===== src/rtl/mem_lsu.sv =====
// Load/store unit: one byte/half/word access at a time to a word-addressed memory.
// Sub-word stores are done as read-modify-write; misaligned requests never reach memory.
module mem_lsu (
  input  logic        i_clk,
  input  logic        i_reset_n,
  input  logic        i_req_valid,
  input  logic        i_req_we,
  input  logic [1:0]  i_req_size,
  input  logic        i_req_unsigned,
  input  logic [31:0] i_req_addr,
  input  logic [31:0] i_req_wdata,
  output logic        o_busy,
  output logic        o_resp_valid,
  output logic [31:0] o_resp_rdata,
  output logic        o_misaligned,
  output logic [31:0] o_memAddr,
  output logic [31:0] o_writeData,
  output logic [1:0]  o_ctrlMEM,
  input  logic [31:0] i_readData
);

  typedef enum logic [1:0] {IDLE = 2'd0, READ = 2'd1, WRITE = 2'd2, RESP = 2'd3} state_t;

  state_t      state_r, state_next_s;
  logic        we_r, uns_r, mis_r;
  logic [1:0]  size_r, lane_r;
  logic [31:0] wdata_r, mem_addr_r, write_data_r, rdata_r;
  logic        req_mis_s, req_word_s;

  function automatic logic is_misaligned(input logic [1:0] size, input logic [1:0] low);
    logic mis;
    case (size)
      2'b00:   mis = 1'b0;
      2'b01:   mis = low[0];
      default: mis = (low != 2'b00);
    endcase
    return mis;
  endfunction

  function automatic logic [31:0] load_extract(input logic [31:0] word, input logic [1:0] size,
                                               input logic [1:0] lane, input logic uns);
    logic [7:0]  b;
    logic [15:0] h;
    logic [31:0] r;
    b = word[{lane, 3'b000} +: 8];
    h = word[{lane[1], 4'b0000} +: 16];
    case (size)
      2'b00:   r = uns ? {24'h000000, b} : {{24{b[7]}}, b};
      2'b01:   r = uns ? {16'h0000, h} : {{16{h[15]}}, h};
      default: r = word;
    endcase
    return r;
  endfunction

  function automatic logic [31:0] store_merge(input logic [31:0] word, input logic [1:0] size,
                                              input logic [1:0] lane, input logic [31:0] wdata);
    logic [31:0] r;
    r = word;
    case (size)
      2'b00:   r[{lane, 3'b000} +: 8] = wdata[7:0];
      2'b01:   r[{lane[1], 4'b0000} +: 16] = wdata[15:0];
      default: r = wdata;
    endcase
    return r;
  endfunction

  assign req_mis_s  = is_misaligned(i_req_size, i_req_addr[1:0]);
  assign req_word_s = i_req_size[1];

  // Next-state decode
  always_comb begin
    state_next_s = state_r;
    case (state_r)
      IDLE: begin
        if (!i_req_valid) begin
          state_next_s = IDLE;
        end else if (req_mis_s) begin
          state_next_s = RESP;
        end else if (i_req_we && req_word_s) begin
          state_next_s = WRITE;
        end else begin
          state_next_s = READ;
        end
      end
      READ: begin
        if (we_r) begin
          state_next_s = WRITE;
        end else begin
          state_next_s = RESP;
        end
      end
      WRITE:   state_next_s = RESP;
      RESP:    state_next_s = IDLE;
      default: state_next_s = IDLE;
    endcase
  end

  // State and datapath registers; memory address only moves for accesses that reach memory
  always_ff @(posedge i_clk or negedge i_reset_n) begin
    if (!i_reset_n) begin
      state_r      <= IDLE;
      we_r         <= 1'b0;
      uns_r        <= 1'b0;
      mis_r        <= 1'b0;
      size_r       <= 2'b00;
      lane_r       <= 2'b00;
      wdata_r      <= 32'h00000000;
      mem_addr_r   <= 32'h00000000;
      write_data_r <= 32'h00000000;
      rdata_r      <= 32'h00000000;
    end else begin
      state_r <= state_next_s;
      case (state_r)
        IDLE: begin
          if (i_req_valid) begin
            we_r    <= i_req_we;
            uns_r   <= i_req_unsigned;
            size_r  <= i_req_size;
            lane_r  <= i_req_addr[1:0];
            wdata_r <= i_req_wdata;
            mis_r   <= req_mis_s;
            rdata_r <= 32'h00000000;
            if (!req_mis_s) begin
              mem_addr_r <= {i_req_addr[31:2], 2'b00};
              if (i_req_we && req_word_s) begin
                write_data_r <= i_req_wdata;
              end
            end
          end
        end
        READ: begin
          if (we_r) begin
            write_data_r <= store_merge(i_readData, size_r, lane_r, wdata_r);
          end else begin
            rdata_r <= load_extract(i_readData, size_r, lane_r, uns_r);
          end
        end
        default: ;
      endcase
    end
  end

  assign o_busy       = (state_r != IDLE);
  assign o_resp_valid = (state_r == RESP);
  assign o_resp_rdata = (state_r == RESP) ? rdata_r : 32'h00000000;
  assign o_misaligned = (state_r == RESP) & mis_r;
  assign o_memAddr    = mem_addr_r;
  assign o_writeData  = write_data_r;
  assign o_ctrlMEM    = (state_r == READ) ? 2'b10 : ((state_r == WRITE) ? 2'b01 : 2'b00);

endmodule


===== config.mk =====
export PLATFORM = ihp-sg13g2
export DESIGN_NAME = mem_lsu
export DESIGN_NICKNAME = d
export VERILOG_FILES = /design/src/rtl/mem_lsu.sv
export SDC_FILE = /design/constraint.sdc
export NUM_CORES = 1
export LEC_CHECK = 0
export BUFFER_PORTS_ARGS = -buffer_cell sg13g2_buf_2
export CORE_ASPECT_RATIO = 0.7
export CORE_MARGIN = 20
export CORE_UTILIZATION = 50
export DETAILED_ROUTE_END_ITERATION = 10
export GPL_TIMING_DRIVEN = 0
export PLACE_DENSITY = 0.87
export SYNTH_ARGS = -nofsm -noshare
export SYNTH_HDL_FRONTEND = slang
export SYNTH_SLANG_ARGS = --single-unit
export TNS_END_PERCENT = 30

===== constraint.sdc =====
create_clock -name i_clk -period 1.7 [get_ports i_clk]
set_clock_uncertainty 0.2 [all_clocks]
set_input_delay 0.17 -clock i_clk [delete_from_list [all_inputs] [get_ports i_clk]]
set_output_delay 0.17 -clock i_clk [all_outputs]
set_load 0.01 [all_outputs]

**Word level (Yosys, flattened, before mapping)**

Cells that the tools add are included.

- Register bits after elaboration: 135
- Bits of input ports: 103

- Bitwise operators: 2
- Equal/unequal tests: 10
- Muxes and demuxes: 23
- Reductions and logical operators: 11
- Shifts and indexed selects: 6
- $add $sub $neg: 2

Operators by type and width:

| operator | number |
|---|---|
| 2-to-1 mux 32 bit | 9 |
| case mux 32 bit (2 select lines) | 4 |
| bitwise mux 32 bit | 2 |
| variable shift 16 x 7 -> 32 bit, first input constant | 1 |
| variable shift 8 x 7 -> 32 bit, first input constant | 1 |
| variable part select 16 x 7 -> 32 bit | 1 |
| variable part select 32 x 6 -> 16 bit | 1 |
| variable part select 32 x 6 -> 8 bit | 1 |
| variable part select 8 x 7 -> 32 bit | 1 |
| negation 5 -> 7 bit | 2 |
| inequality test 2 bit, second input constant | 5 |
| 2-to-1 mux 2 bit | 4 |
| case mux 2 bit (4 select lines) | 1 |
| equality test 2 x 1 -> 1 bit, second input constant | 3 |
| logical NOT 2 bit | 3 |
| AND reduction 3 bit | 2 |
| nonzero test 2 bit | 3 |
| AND reduction 5 bit | 1 |
| equality test 2 bit, second input constant | 2 |
| 2-to-1 mux 1 bit | 2 |
| case mux 1 bit (2 select lines) | 1 |
| AND reduction 2 bit | 1 |
| AND 1 bit | 1 |
| logical AND 1 bit | 1 |
| inverter 1 bit | 1 |

**Logic depth before layout (Yosys ltp)**

- Word-level depth: 6
- Mapped depth: 8
- Depth with buffers taken out: 5

**Worst setup path after synthesis**

Ideal clock, no wire load.

- Path type: reg2reg
- Start point: register lane_r[0]
- End point: register rdata_r[22]
- Path buffers: 2
- Arrival: 0.936 ns
- Setup slack: 0.442 ns
- Library setup time: 0.122 ns
- Cell stages (with the launch flop): 7
- Required time: 1.378 ns
- Clock period less this slack: 1.258 ns
- Path through: dfrbpq_1 > buf_16 > mux2_2 > and3_2 > nor3_2 > buf_8 > o21ai_1

- Longest elaborated chain between the ends: 5

RTL lines:

| element | RTL line | text |
|---|---|---|
| start: declaration | 26 | `logic [1:0] size_r, lane_r;` |
| start signal: assignment | 119 | `lane_r <= i_req_addr[1:0];` |
| variable part select 32 x 6 -> 8 bit | 45 | `b = word[{lane, 3'b000} +: 8];` |
| 2-to-1 mux 32 bit | 48 | `2'b00: r = uns ? {24'h000000, b} : {{24{b[7]}}, b};` |
| case mux 32 bit (2 select lines) | 47 | `case (size)` |
| 2-to-1 mux 32 bit | 132 | `if (we_r) begin` |
| case mux 32 bit (2 select lines) | 113 | `case (state_r)` |
| end signal: assignment | 135 | `rdata_r <= load_extract(i_readData, size_r, lane_r, uns_r);` |
| end: declaration | 27 | `logic [31:0] wdata_r, mem_addr_r, write_data_r, rdata_r;` |

Every way passes these cells. The select of a mux whose other input is x is not followed.
A chain may end at the register's enable or synchronous reset.

**Final worst setup path**

- Start point: register size_r[1]
- End point: register write_data_r[0] (netlist: o_writeData[0])

- Longest elaborated chain between the ends: 4
- Elaborated cells between the ends (all ways): 5
- Those cells by class: eq/ne (1); mux (3); reduce/logical (1)

RTL lines:

| element | RTL line | text |
|---|---|---|
| start: declaration | 26 |  |
| start signal: assignment | 118 | `size_r <= i_req_size;` |
| equality test 2 x 1 -> 1 bit or logical NOT 2 bit (tied branches) | 59 | `case (size)` |
| case mux 32 bit (2 select lines) * | 59 |  |
| 2-to-1 mux 32 bit * | 132 |  |
| case mux 32 bit (2 select lines) * | 113 |  |
| end signal: assignment | 126 | `write_data_r <= i_req_wdata;` |
| end signal: assignment | 133 | `write_data_r <= store_merge(i_readData, size_r, lane_r, wdata_r);` |
| end: declaration | 27 |  |

Every way passes the cells marked *; elsewhere a longest branch is shown, timed or not. The select of a mux whose other input is x is not followed.

==> results.md <==
* Row cnt at 35
* DRC viols at 0
* Critical path's top delay family: buffers and inverters
* GPL Wtd Cong at 0.586
* WS Path Type: flop to flop
* Vias in the first global route at 8073
* Synth unique cells at 34
* Most frequent cell on the critical path: buf_1
* Buf/Inv on CP at 5
* Synth Warn # at 1
* CTS tree: done
* Grt ovf at 0
* Static leakage at 623 nW
* Die Height at 176 um
* Multi-input logic area at 5800 um2
* Gr usage total at 0.134
* Rel. slew slack at 0.837
* Dpl ws at -0.142 ns
* Clk sinks at 135
* Post-synth top area share at 0.497
* Vias at 7992
* First-pass DRT Iterations at 5
* CP Capture Type: flop
* CP Cell Sequence: buf_8 -> buf_2 -> buf_1 -> buf_1 -> buf_1 -> nor2b_1 -> a221oi_1 -> o21ai_1
* DIE WIDTH at 235 um
* Crit path largest cell delay at 0.29 ns
* Vias per std cell at 6.70
* Number of synthesized register bits at 135
* Clock Latency Late Sink at 0.37 ns
* Synth area leaders: dfrbpq_1 (50%), mux2_1 (11%), o21ai_1 (5.9%)
* Clk slew on worst S/H paths at 0.03 ns
* CP required at 1.73 ns
* Die Area at 41400 um2
* Outcome: finished with violations
* Cells after synthesis at 751
* Initial antenna violation count at 0
* Final nets at 1290
* CTS Buffer Depth at 3
* Largest net degree at the start of global routing at 17
* Final Non-Filler Cells at 1192
* Boundary Pins at 204
* Core footprint at 25700 um2
* Avg WL per Cell at 35.8 um
* Fillers at 999
* # H-tree levels at 5
* CP max stage cell: a221oi_1
* Slew @ Worst Pin at 0.410 ns
* RSZ-0062 raised after global routing: true
* Synthesized cell area at 13300 um2
* Buffers on Ports at 201
* CTS buffer count at 49
* Clock root buffer master: buf_8
* First-pass GRT wire length at 62100 um
* Seq/Total Area, Yosys at 0.497
* Layout cell share with drive strength beyond 1 at 0.279
* Fin. Hold Viols at 0
* Synth-to-Final Area Change at 43.1%
* R2R setup slack at -0.004 ns
* Max-fanout violation count at 1
* Tcrit/Tclk final at 1.00
* Initial Util at 0.517
* DP HPWL at 30700 um
* P per Cell Area at 883 nW/um2
* Maxcap violations at 0
* Endpoints failing setup at 2
* Placed cells at 1033
* Failing checks: max-fanout violations, negative setup slack
* Synth Flop Type: dfrbpq_1
* CP startpoint kind: flop
* Synth top cells by count: dfrbpq_1 (135), o21ai_1 (86), mux2_1 (83)
* Syn avg cell area at 17.7 um2
* Hold WC Path Type: flop to flop
* Peak supply drop at 0.0161 V
* Final hold slack at 0.0856 ns
* DR iter-0 viols at 607
* Worst-path fanout max at 8
* Detailed Route WL at 42700 um
* CP arrival at 1.74 ns
* Biggest area consumer among synthesized cells: dfrbpq_1
* Top-count cell post-synth: dfrbpq_1
* Min Tclk post-route at 1.70 ns
* Final WS setup at -0.00446 ns
* Routed Antenna Nets at 0
* FMAX at 587 MHz
* Final Util at 0.740
* TAP cells at 0
* Setup TNS at -0.00815 ns
* Register area at 6610 um2
* Antenna diodes at 0
* Pins over their slew limit at 0
[cell usage in the layout, fill, tap and decap left out, types with 19 or more instances in the layout]
cell | synthesis | layout
dfrbpq_1 | 135 | 135
a21oi_1 | 33 | 33
inv_1 | 21 | 27
and2_1 | 38 | 37
buf_2 | 40 | 254
nand2b_1 | 44 | 44
buf_8 | 3 | 37
o21ai_1 | 86 | 86
a221oi_1 | 24 | 24
buf_1 | 30 | 93
nor2b_1 | 27 | 27
nand3_1 | 57 | 57
nand2_1 | 20 | 19
mux2_1 | 83 | 83
dlygate4sd3_1 | 0 | 102
a22oi_1 | 40 | 40
[routing by layer]
metal	global-route usage	wire length (um)	up-vias
Metal1	-	-	3681
Metal2	0.313	19300	3698
Metal3	0.221	19500	578
Metal4	0.0135	3680	35
Metal5	0	230	-
[report_power, final]
group	internal (W)	total [W]	switching [W]
sequential	0.00637	0.00704	0.000675
combinational	0.00267	0.00576	0.00309
clock	0.00280	0.00400	0.00120
total	0.0118	0.0168	0.00497
[sequential cells by signal (all words and copies together), names as in the netlist, 2 cells and up]
register and flops:
o_memAddr 30, size_r 2, wdata_r 32, state_r 2, lane_r 2, o_writeData 32
rdata_r 32
[final timing paths]
kind / start / endpoint / cells past startpoint
max: size_r[1] / o_writeData[0] / 8
min: mis_r / mis_r / 2
max reg2reg: size_r[1] / o_writeData[0] / 8
min reg2reg: mis_r / mis_r / 2
max in group asynchronous: i_reset_n / o_writeData[19] / 5
min in group asynchronous: i_reset_n / o_memAddr[6] / 3
[timing repair]
action	in CTS	in global routing
cloned	0	0
hold buffers	102	0
setup buffers	1	1
endpoints found under the hold margin	134	0
pin swaps	4	3
gates resized for setup	9	19
endpoints found under the setup margin	53	81
[stage by stage]
| step | area (um2) | power [W] |
|---|---|---|
| floorplan | 13300 | 0.0100 |
| finish | 19000 | 0.0168 |
| global placement | 15100 | 0.0118 |
| CTS | 18900 | 0.0164 |
| global route | 19000 | 0.0174 |
| detailed placement | 15700 | 0.0122 |
[cell families (layout without fill, tap and decap cells)]
kind of cell,after synthesis,in the layout,synth area share
flip-flops,135,135,0.497
AO/OA/AOI/OAI,202,202,0.158
AND/OR/NAND/NOR,228,228,0.160
multiplexers,85,85,0.116
other,1,2,0.000546
buffers and inverters,100,540,0.0677
[layout make-up]
cell class                 instances  share of cell area
sequential                       135               0.348
inverter                          23             0.00687
multi-input combinational        515               0.305
tie                                2            0.000763
clock buffer                      49              0.0791
clock inverter                     7             0.00200
buffer                            76              0.0412
timing repair buffer             385               0.217
[tightest hold or removal path: cells and delay by family, from the launching register on]
kind                   cells  cell delay (ns)
AOI/OAI and AO/OA          1             0.05
buffers and inverters      1             0.03
DFF                        1             0.17
No activity file was read; power rests on OpenSTA's default activity.
